### config.mk
export PLATFORM = ihp-sg13g2
export DESIGN_NAME = branch_counter_bank
export DESIGN_NICKNAME = d
export VERILOG_FILES = /design/src/rtl/branch_counter_bank_pkg.sv /design/src/rtl/branch_counter_bank_sat_counter_2bit.sv /design/src/rtl/branch_counter_bank.sv
export SDC_FILE = /design/constraint.sdc
export NUM_CORES = 1
export LEC_CHECK = 0
export ABC_AREA = 1
export BUFFER_PORTS_ARGS = -buffer_cell sg13g2_buf_4
export CAP_MARGIN = 20
export CORE_MARGIN = 20
export CORE_UTILIZATION = 52
export CTS_CLUSTER_DIAMETER = 150
export DETAILED_ROUTE_END_ITERATION = 12
export PLACE_DENSITY = 0.81
export SETUP_SLACK_MARGIN = 0.15
export SYNTH_ARGS = -nofsm -noshare
export SYNTH_HDL_FRONTEND = slang
export SYNTH_SLANG_ARGS = --single-unit
### constraint.sdc
create_clock -name CLOCK -period 2.5 [get_ports CLOCK]
set_clock_uncertainty 0.05 [all_clocks]
set_input_delay 0.5 -clock CLOCK [delete_from_list [all_inputs] [get_ports CLOCK]]
set_output_delay 0.5 -clock CLOCK [all_outputs]
set_load 0.05 [all_outputs]
### src/rtl/branch_counter_bank_pkg.sv
// Shared definitions for the 2-bit branch predictor counter bank.
// - Counter state encoding (strong/weak taken/not-taken).
// - Reset state of every counter.
// - Lookup/update address offset: entry k lives at address k + ADDR_OFFSET,
//   so the update router and this bank decode addresses the same way.
// - Helper function computing the saturating next counter state.
package branch_counter_bank_pkg;

    typedef enum logic [1:0] {
        STRONG_NT = 2'b00,
        WEAK_NT   = 2'b01,
        WEAK_T    = 2'b10,
        STRONG_T  = 2'b11
    } ctr_state_e;

    localparam logic [1:0] CTR_RESET   = WEAK_NT;
    localparam int         ADDR_OFFSET = 1;

    // Saturating step: taken moves toward STRONG_T, not-taken toward STRONG_NT.
    function automatic logic [1:0] ctr_step(input logic [1:0] cur, input logic taken);
        logic [1:0] nxt;
        nxt = cur;
        if (taken) begin
            if (cur != STRONG_T) nxt = cur + 2'd1;
        end else begin
            if (cur != STRONG_NT) nxt = cur - 2'd1;
        end
        return nxt;
    endfunction

endpackage

### src/rtl/branch_counter_bank_sat_counter_2bit.sv
// One 2-bit saturating branch counter.
// Ports:
//   clk_i      - clock, rising edge
//   rst_ni     - asynchronous active-low reset (state -> CTR_RESET)
//   en_i       - update strobe
//   outcome_i  - resolved direction (1 = taken), used only when en_i = 1
//   state_o    - current counter value
module sat_counter_2bit
    import branch_counter_bank_pkg::*;
(
    input  logic       clk_i,
    input  logic       rst_ni,
    input  logic       en_i,
    input  logic       outcome_i,
    output logic [1:0] state_o
);

    logic [1:0] state_q;
    logic [1:0] state_d;

    always_comb begin
        state_d = state_q;
        if (en_i) state_d = ctr_step(state_q, outcome_i);
    end

    always_ff @(posedge clk_i or negedge rst_ni) begin
        if (!rst_ni) state_q <= CTR_RESET;
        else         state_q <= state_d;
    end

    assign state_o = state_q;

endmodule

### src/rtl/branch_counter_bank.sv
// Bank of 2-bit saturating branch counters with registered lookup and a
// saturating misprediction statistics counter.
// Ports:
//   CLOCK            - clock, rising edge
//   RESET_N          - asynchronous active-low reset
//   UPD_OUTCOME      - per-entry resolved outcome (bit k -> entry k)
//   UPD_ENABLE       - per-entry update strobe
//   RD_VALID         - lookup request
//   RD_ADDR          - lookup address; entry k at RD_ADDR == k + ADDR_OFFSET
//   PREDICTION       - predicted direction of looked-up entry (registered)
//   PRED_STATE       - raw counter of looked-up entry (registered)
//   PRED_VALID       - one-cycle pulse one cycle after an in-range request
//   MISPREDICT_COUNT - saturating count of updates disagreeing with the
//                      entry's pre-update prediction
module branch_counter_bank
    import branch_counter_bank_pkg::*;
#(
    parameter int N_ENTRIES  = 2,
    parameter int ADDR_WIDTH = 3,
    parameter int STAT_WIDTH = 16
) (
    input  logic                  CLOCK,
    input  logic                  RESET_N,
    input  logic [N_ENTRIES-1:0]  UPD_OUTCOME,
    input  logic [N_ENTRIES-1:0]  UPD_ENABLE,
    input  logic                  RD_VALID,
    input  logic [ADDR_WIDTH-1:0] RD_ADDR,
    output logic                  PREDICTION,
    output logic [1:0]            PRED_STATE,
    output logic                  PRED_VALID,
    output logic [STAT_WIDTH-1:0] MISPREDICT_COUNT
);

    logic [N_ENTRIES-1:0][1:0] ctr_state;

    for (genvar k = 0; k < N_ENTRIES; k++) begin : g_ctr
        sat_counter_2bit u_ctr (
            .clk_i     (CLOCK),
            .rst_ni    (RESET_N),
            .en_i      (UPD_ENABLE[k]),
            .outcome_i (UPD_OUTCOME[k]),
            .state_o   (ctr_state[k])
        );
    end

    // Lookup mux reads the counters before this edge's update lands, which
    // gives read-before-write for a same-cycle read/update of one entry.
    logic       hit;
    logic [1:0] sel_state;

    always_comb begin
        hit       = 1'b0;
        sel_state = 2'b00;
        for (int k = 0; k < N_ENTRIES; k++) begin
            if (RD_ADDR == ADDR_WIDTH'(k + ADDR_OFFSET)) begin
                hit       = 1'b1;
                sel_state = ctr_state[k];
            end
        end
    end

    logic       pred_valid_q, pred_valid_d;
    logic [1:0] pred_state_q, pred_state_d;

    // State is zeroed when the result is not valid so nothing stale leaks out.
    always_comb begin
        pred_valid_d = RD_VALID & hit;
        pred_state_d = pred_valid_d ? sel_state : 2'b00;
    end

    always_ff @(posedge CLOCK or negedge RESET_N) begin
        if (!RESET_N) begin
            pred_valid_q <= 1'b0;
            pred_state_q <= 2'b00;
        end else begin
            pred_valid_q <= pred_valid_d;
            pred_state_q <= pred_state_d;
        end
    end

    // Misprediction statistics: compare outcome with pre-update direction bit.
    logic [STAT_WIDTH-1:0] stat_q, stat_d;
    logic [STAT_WIDTH:0]   mis_n;
    logic [STAT_WIDTH:0]   stat_sum;

    always_comb begin
        mis_n = '0;
        for (int k = 0; k < N_ENTRIES; k++) begin
            if (UPD_ENABLE[k] && (UPD_OUTCOME[k] != ctr_state[k][1]))
                mis_n = mis_n + (STAT_WIDTH+1)'(1);
        end
        // One extra bit catches overflow; clamp to all-ones instead of wrapping.
        stat_sum = {1'b0, stat_q} + mis_n;
        stat_d   = stat_sum[STAT_WIDTH] ? '1 : stat_sum[STAT_WIDTH-1:0];
    end

    always_ff @(posedge CLOCK or negedge RESET_N) begin
        if (!RESET_N) stat_q <= '0;
        else          stat_q <= stat_d;
    end

    assign PRED_VALID       = pred_valid_q;
    assign PRED_STATE       = pred_state_q;
    assign PREDICTION       = pred_state_q[1];
    assign MISPREDICT_COUNT = stat_q;

endmodule

==> results of run 1 <==
through the flow:
step / setup slack [ns] / std cells
global route: 0.158 / 160
CTS: 0.279 / 157
floorplan: 0.225 / 117
finish: 0.375 / 160
global placement: 0.219 / 151
detailed placement: 0.0796 / 151
Yosys cell counts (2+ instances only):
library cell / instances / area (µm²)
dfrbpq_1: 23 / 1130
nand2_1: 17 / 123
inv_1: 14 / 76.2
nand2_2: 8 / 87.1
o21ai_1: 8 / 72.6
xnor2_1: 8 / 116
nand2b_1: 5 / 45.4
a21oi_1: 4 / 36.3
nand3_1: 3 / 27.2
nand4_1: 3 / 32.7
nor2_1: 3 / 21.8
nor2b_1: 3 / 27.2
nor3_2: 3 / 49.0
a21o_1: 2 / 25.4
a21oi_2: 2 / 29.0
a22oi_1: 2 / 21.7
inv_4: 2 / 21.8
routing by layer:
| metal | share of wire | up-vias | global-route usage |
|---|---|---|---|
| Metal4 | 0.015 | 0 | 0 |
| Metal1 | - | 479 | - |
| Metal3 | 0.39 | 17 | 0.0728 |
| Metal5 | 0 | - | 0 |
| Metal2 | 0.59 | 373 | 0.133 |
area by class of cell:
| type | instances | area (µm²) |
|---|---|---|
| multi-input combinational | 75 | 757 |
| timing repair buffer | 39 | 495 |
| sequential | 23 | 1130 |
| fill | 164 | 976 |
| inverter | 17 | 105 |
| clock inverter | 1 | 5.44 |
| clock buffer | 5 | 45.4 |
flip-flops by register name, indices dropped and copies added (netlist names):
name / count
PRED_VALID: 1
PRED_STATE: 2
g_ctr.u_ctr.state_o: 4
MISPREDICT_COUNT: 16
logic make-up after synthesis:
logic type      count (synthesis)  share of synthesized area
simple gates                   49                      0.227
flops                          23                      0.560
buf+inv                        19                     0.0632
compound gates                 18                     0.0920
xor+xnor                        8                     0.0578
worst register-to-register path, stage by stage (launching register included):
cell and delay [ns]:
dfrbpq_1 0.23, or2_1 0.14, nand2_2 0.08, nor2_2 0.08, a21oi_2 0.06, nor3_2 0.12, nand4_1 0.17, nor3_2 0.18
nand4_1 0.17, nor3_2 0.16, nand4_1 0.13, buf_2 0.11, buf_1 0.14, nand2_1 0.06
final timing paths:
path                                            from              endpoint  slack [ns]  cells after the start
max                                   UPD_OUTCOME[0]   MISPREDICT_COUNT[1]        0.37                     15
min reg2reg                     MISPREDICT_COUNT[14]  MISPREDICT_COUNT[14]        0.28                      2
min in group asynchronous                    RESET_N  MISPREDICT_COUNT[12]        0.43                      1
max in group asynchronous                    RESET_N         PRED_STATE[1]        1.49                      3
min                             MISPREDICT_COUNT[14]  MISPREDICT_COUNT[14]        0.28                      2
max reg2reg                g_ctr[1].u_ctr.state_o[1]   MISPREDICT_COUNT[1]        0.49                     13
where the power goes:
| group | internal (mW) | switching, mW |
|---|---|---|
| combinational | 0.152 | 0.231 |
| sequential | 0.615 | 0.0507 |
| clock | 0.0412 | 0.0723 |
| total | 0.808 | 0.354 |
==> results.toml, run 1 <==
[run_status]
status = "finished clean"

[sta]
fmax_mhz = 471
slew_headroom = 0.910
whs_ns = 0.280
setup_tns_ns = 0
min_period_ns = 2.13
drv_slew = 0
final_hold_viol_count = 0
drv_fanout = 0
min_period_over_period = 0.850
tightest_slew_ns = 0.226
setup_viol = 0
rsz0062_at_grt = "false"

[logic_synthesis]
avgSynthCellArea_um2 = 17.2
synth_seq_cells = 23
syn_nets = 127
yosysUniqueCellTypes = 24
synthCells = 117
syn-cell-area_um2 = 2010
yosys_warnings = 1
synth_ff_type = "dfrbpq_1"
ys_seq_area_frac = 0.560

[pwr]
ir_worst_vdd_mv = 3.59
total_power_mw = 1.16
p_leak_nw = 78.7
power_density_nw_per_um2 = 459

[critical_path]
worstPathMaxFanout = 7
worstSetupPathType = "input pin to flop"
worstPathRequired_ns = 2.52
start_kind = "input pin"
crit_path_end_kind = "flop"
worst_path_max_delay_cell = "nor3_2"
max_stage_delay_ns = 0.18
cp.arrival_ns = 2.15
critPathTopFamily = "simple AND/OR/NAND/NOR gates"
crit_buf_inv = 4
cp_cell_sequence = "buf_4 > inv_4 > nand2_2 > nand3_1 > nor2_2 > a21oi_2 > nor3_2 > nand4_1 > nor3_2 > nand4_1 > nor3_2 > nand4_1 > buf_2 > buf_1 > nand2_1"

[floorplanning]
ios = 30
num_rows = 15
die_w_um = 102
die-area_um2 = 10400
tap_cells = 0
core-area_um2 = 3510
die_h_um = 102
start_util = 0.573

[cells_and_area]
drive_gt1_frac = 0.325
layout_commonest_cell = "buf_4"
design_area_um2 = 2530
final_cell_mix = "buf_4, dfrbpq_1, nand2_1, inv_1, buf_1"
final_util = 0.722
area_delta_synth_final_pct = 26.1
n_antenna_cell = 0
nNetsFinal = 171

[global_route]
grt_pass1_vias = 901
grt_pass1_wl_um = 5640
grt_max_degree = 9
grt_overflow = 0
grt_usage = 0.0495
antenna_found_initial = 0

[clock_tree]
cts_setup_buffers = 0
max-clock-path-buffers = 2
cts_buffers = 5
cts_tree = "done"
clock-root-buffer = "buf_2"
hold_buffers = 0
cts.repair.resized = 0
cts.sinks = 23
clock_latency_ns = 0.20
path_clk_slew_ns = 0.07
cts.htree.levels = 2

[routing]
routed-via-count = 869
detail-route-antenna-nets = 0
viasPerCell = 5.43
wl_metal2_um = 1990
dr.pass1.iters = 4
drc = 0
drt_wl_total_um = 3380
metal3WireLength_um = 1330
wl_per_cell_um = 21.1
drt-initial-drc-count = 55
metal4RoutedLength_um = 52

[flow_run]
maxCapViolCount = 0

[placed_design]
post-dp-hpwl_um = 2830
gp_congestion = 0.503
dpl_cell_area_um2 = 2460
portBuffers = 29

[hold_path]
min_path_type = "flop to flop"
Note: power is estimated with default switching activity, not from simulation.
==> run 2, diff against run 1 <==
Settings changed: REMOVE_ABC_BUFFERS set to 1.
==> run 2 against run 1 <==
Fmax barely moved. Flip-flop and latch count did not move. Worst setup slack hardly changed. Sequential power about the same. Power about the same. Critical endpoint is now MISPREDICT_COUNT[2]. Largest cell class unchanged. Highest routed layer unchanged.
==> results.toml, run 2 (same netlist as run 1, synthesis figures left out) <==
[clock_tree]
path_clk_slew_ns = 0.07
cts.sinks = 23
cts.htree.levels = 2
cts_tree = "done"
cts_buffers = 5
clock-root-buffer = "buf_2"
max-clock-path-buffers = 2
clock_latency_ns = 0.20

[critical_path]
regToRegEndpoint = "MISPREDICT_COUNT[2]"
crit_path_end_kind = "flop"
reg2reg_from = "g_ctr[1].u_ctr.state_o[1]"
cp_cell_sequence = "buf_4 > inv_4 > nand2_2 > nand3_1 > nor2_2 > a21oi_2 > nor3_2 > nand4_1 > nor3_2 > nand4_1 > nor3_2 > nand4_1 > buf_2 > buf_1 > nand2_1"
max_stage_delay_ns = 0.17
crit_start = "UPD_OUTCOME[0]"
worstSetupPathType = "input pin to flop"
cp.arrival_ns = 2.15
crit_buf_inv = 4
rrSetupSlack_ns = 0.48
worst_path_max_delay_cell = "nor3_2"
r2r_cells = 13
start_kind = "input pin"
critPathTopFamily = "simple AND/OR/NAND/NOR gates"
worstPathRequired_ns = 2.53
worstPathMaxFanout = 8

[cells_and_area]
nFillCells = 167
multiInputGateArea_um2 = 757
largest_register_ffs = 16
seq_area_um2 = 1130
design_area_um2 = 2520
final_cell_mix = "buf_4, dfrbpq_1, nand2_1, inv_1"
area_delta_synth_final_pct = 25.4
final_util = 0.718
nNetsFinal = 169
stdcell_count = 158
n_antenna_cell = 0
layout_commonest_cell = "buf_4"
drive_gt1_frac = 0.329

[routing]
routed-via-count = 878
dr.pass1.iters = 4
detail-route-antenna-nets = 0
drt_wl_total_um = 3380
drc = 0
viasPerCell = 5.56
drt-initial-drc-count = 36
wl_per_cell_um = 21.4

[sta]
fmax_mhz = 471
drv_fanout = 0
slew_headroom = 0.911
drv_slew = 0
min_period_over_period = 0.850
tightest_slew_ns = 0.223
final_hold_viol_count = 0
setup_tns_ns = 0
setup_viol = 0
whs_ns = 0.289
min_period_ns = 2.13
setup_ws_ns = 0.375
rsz0062_at_grt = "false"

[placed_design]
dpl.cell_count = 151
dpl_cell_area_um2 = 2460
place_ws_ns = 0.113
gp_congestion = 0.497
post-dp-hpwl_um = 2840
portBuffers = 29

[floorplanning]
core-area_um2 = 3510
die_w_um = 102
die_h_um = 102
die-area_um2 = 10400
ios = 30
tap_cells = 0
num_rows = 15
start_util = 0.573

[hold_path]
whs_endpoint = "MISPREDICT_COUNT[15]"
min_path_type = "flop to flop"
hp-start = "MISPREDICT_COUNT[15]"
hold_depth = 2

[pwr]
ir_worst_vdd_mv = 2.58
power_density_nw_per_um2 = 462
p_leak_nw = 78.9
total_power_mw = 1.16

[global_route]
grt_pass1_vias = 891
antenna_found_initial = 0
grt_pass1_wl_um = 5570
grt_usage = 0.0492
grt_overflow = 0
grt_max_degree = 9

[run_status]
status = "finished clean"

[flow_run]
maxCapViolCount = 0
-- run 2: cell types whose count changed in the layout (fill, tap and decap cells not counted) --
cell / delta
buf_1: -2
-- run 2: what timing repair did --
item                       CTS  global route
setup endpoints to repair    0             9
hold buffers                 0             0
gates resized for setup      0             0
setup buffers                0             1
-- run 2: tightest hold or removal path: stages, from the launching register on --
cell and delay (ns):
dfrbpq_1 0.22, inv_1 0.04, o21ai_1 0.05
-- run 2: how the worst max path moves through the flow --
stage,endpoint,slack [ns],cells after the start
after detailed placement,MISPREDICT_COUNT[2],0.11,14
after CTS,MISPREDICT_COUNT[2],0.32,14
after floorplan,MISPREDICT_COUNT[0],0.01,11
after global placement,MISPREDICT_COUNT[2],0.20,14
final,MISPREDICT_COUNT[2],0.37,15
after global routing,MISPREDICT_COUNT[2],0.12,15
-- run 2: per-layer routing --
| metal | wire length [µm] | share of wire | GRT usage | vias up |
|---|---|---|---|---|
| Metal4 | 49 | 0.015 | 0 | 0 |
| Metal5 | 0 | 0 | 0 | - |
| Metal3 | 1480 | 0.44 | 0.0766 | 18 |
| Metal2 | 1850 | 0.55 | 0.127 | 384 |
| Metal1 | - | - | - | 476 |
-- run 2: area by class of cell --
cell class / instances / area share
sequential: 23 / 0.447
multi-input combinational: 75 / 0.300
timing repair buffer: 37 / 0.191
inverter: 17 / 0.0418
clock buffer: 5 / 0.0180
clock inverter: 1 / 0.00216
-- run 2: report_power, final --
| part | switching, mW | internal, mW |
|---|---|---|
| clock | 0.0744 | 0.0412 |
| sequential | 0.0512 | 0.615 |
| combinational | 0.230 | 0.152 |
| total | 0.355 | 0.808 |
==> run 3, diff against run 2 <==
Settings changed: GPL_TIMING_DRIVEN set to 0.
==> run 3 against run 2 <==
Global-route usage shrank 0.069 points. Critical path type unchanged. Via count grew 3.1%. Power is essentially flat. Highest routed layer unchanged. Cell area grew 2.0%.
==> results.toml, run 3 (same netlist as run 1, synthesis figures left out) <==
[floorplanning]
core-area_um2 = 3510
ios = 30
num_rows = 15
die_w_um = 102
tap_cells = 0
start_util = 0.573
die_h_um = 102
die-area_um2 = 10400

[placed_design]
place_ws_ns = -0.265
post-dp-hpwl_um = 2800
portBuffers = 29
dpl.cell_count = 150
gp_congestion = 0.498
dpl_cell_area_um2 = 2450

[sta]
drv_slew = 0
setup_ws_ns = 0.295
tightest_slew_ns = 0.238
fmax_mhz = 454
slew_headroom = 0.905
min_period_ns = 2.21
rsz0062_at_grt = "false"
min_period_over_period = 0.882
final_hold_viol_count = 0
setup_tns_ns = 0
setup_viol = 0
drv_fanout = 0

[clock_tree]
cts_tree = "done"
clock-root-buffer = "buf_2"
clock_latency_ns = 0.19
cts.htree.levels = 2
cts.sinks = 23
max-clock-path-buffers = 2
hold_buffers = 0
path_clk_slew_ns = 0.06
cts_buffers = 5

[routing]
wl_per_cell_um = 21.5
dr.pass1.iters = 4
drt_wl_total_um = 3540
detail-route-antenna-nets = 0
viasPerCell = 5.48
drt-initial-drc-count = 50
routed-via-count = 905
drc = 0

[cells_and_area]
largest_register_ffs = 16
stdcell_count = 165
drive_gt1_frac = 0.315
nNetsFinal = 176
area_delta_synth_final_pct = 27.9
layout_commonest_cell = "buf_4"
final_cell_mix = "buf_4, dfrbpq_1, nand2_1, inv_1, buf_1"
n_antenna_cell = 0
design_area_um2 = 2570

[critical_path]
start_kind = "input pin"
worstSetupPathType = "input pin to flop"
max_stage_delay_ns = 0.20
crit_path_end_kind = "flop"
cp_cell_sequence = "buf_4 > inv_4 > nand2_2 > nand3_1 > nor2_2 > a21oi_2 > nor3_2 > nand4_1 > nor3_2 > nand4_1 > nor3_2 > nand4_1 > buf_1 > buf_2 > nand2_1"
cp.arrival_ns = 2.23
worst_path_max_delay_cell = "nor3_2"
worstPathRequired_ns = 2.52
worstPathMaxFanout = 8

[global_route]
antenna_found_initial = 0
grt_max_degree = 9
grt_overflow = 0
grt_pass1_wl_um = 5580
use_metal2 = 0.129
busiest_layer = "Metal2"
use_metal3 = 0.0728
grt_pass1_vias = 872
grt_usage = 0.0486
grt_use_metal4 = 0

[flow_run]
maxCapViolCount = 0

[hold_path]
min_path_type = "flop to flop"

[pwr]
ir_worst_vdd_mv = 3.87
power_density_nw_per_um2 = 452
p_leak_nw = 78.4

[run_status]
status = "finished clean"
==> run 3: final cells by class <==
type                    count  area (µm²)
inverters                  17         105
repair buffers             44         532
clock inverters             1        5.44
clock buffers               5        45.4
fillers                   153         940
multi-input cells          75         757
flip-flops and latches     23        1130
==> run 3: per-stage QoR <==
step,power [mW],hold WS [ns],utilization
3_3_place_gp,1.04,0.242,0.686
6_report,1.16,0.274,0.732
3_5_place_dp,1.06,0.254,0.699
5_1_grt,1.22,0.292,0.732
2_1_floorplan,0.919,0.253,-
4_1_cts,1.17,0.273,0.717
==> run 3: final timing paths <==
kind / startpoint / to / slack [ns] / cells past startpoint
min: MISPREDICT_COUNT[15] / MISPREDICT_COUNT[15] / 0.27 / 2
max reg2reg: g_ctr[1].u_ctr.state_o[1] / MISPREDICT_COUNT[2] / 0.40 / 13
max: UPD_OUTCOME[0] / MISPREDICT_COUNT[2] / 0.29 / 15
max in group asynchronous: RESET_N / g_ctr[0].u_ctr.state_o[1] / 1.50 / 3
min in group asynchronous: RESET_N / MISPREDICT_COUNT[8] / 0.59 / 2
min reg2reg: MISPREDICT_COUNT[15] / MISPREDICT_COUNT[15] / 0.27 / 2
==> run 3: report_power, final <==
part | total, mW | switching (mW) | internal (mW)
clock | 0.113 | 0.0718 | 0.0412
combinational | 0.384 | 0.230 | 0.153
sequential | 0.666 | 0.0510 | 0.615
==> run 3: critical path: cells and delay by family <==
kind | cells | cell delay [ns]
AND/OR/NAND/NOR | 10 | 1.24
buffers and inverters | 4 | 0.42
AO/OA/AOI/OAI | 1 | 0.06
==> run 3: repair_timing <==
item | CTS | global route
gates resized for setup | 0 | 1
pin swaps | 2 | 4
setup buffers | 2 | 7
setup endpoints to repair | 14 | 8
==> run 3: layer usage <==
metal | share of wire | routed length, µm | up-vias
Metal1 | - | - | 488
Metal3 | 0.42 | 1500 | 10
Metal4 | 0.014 | 51 | 0
Metal5 | 0 | 0 | -
Metal2 | 0.56 | 1990 | 407
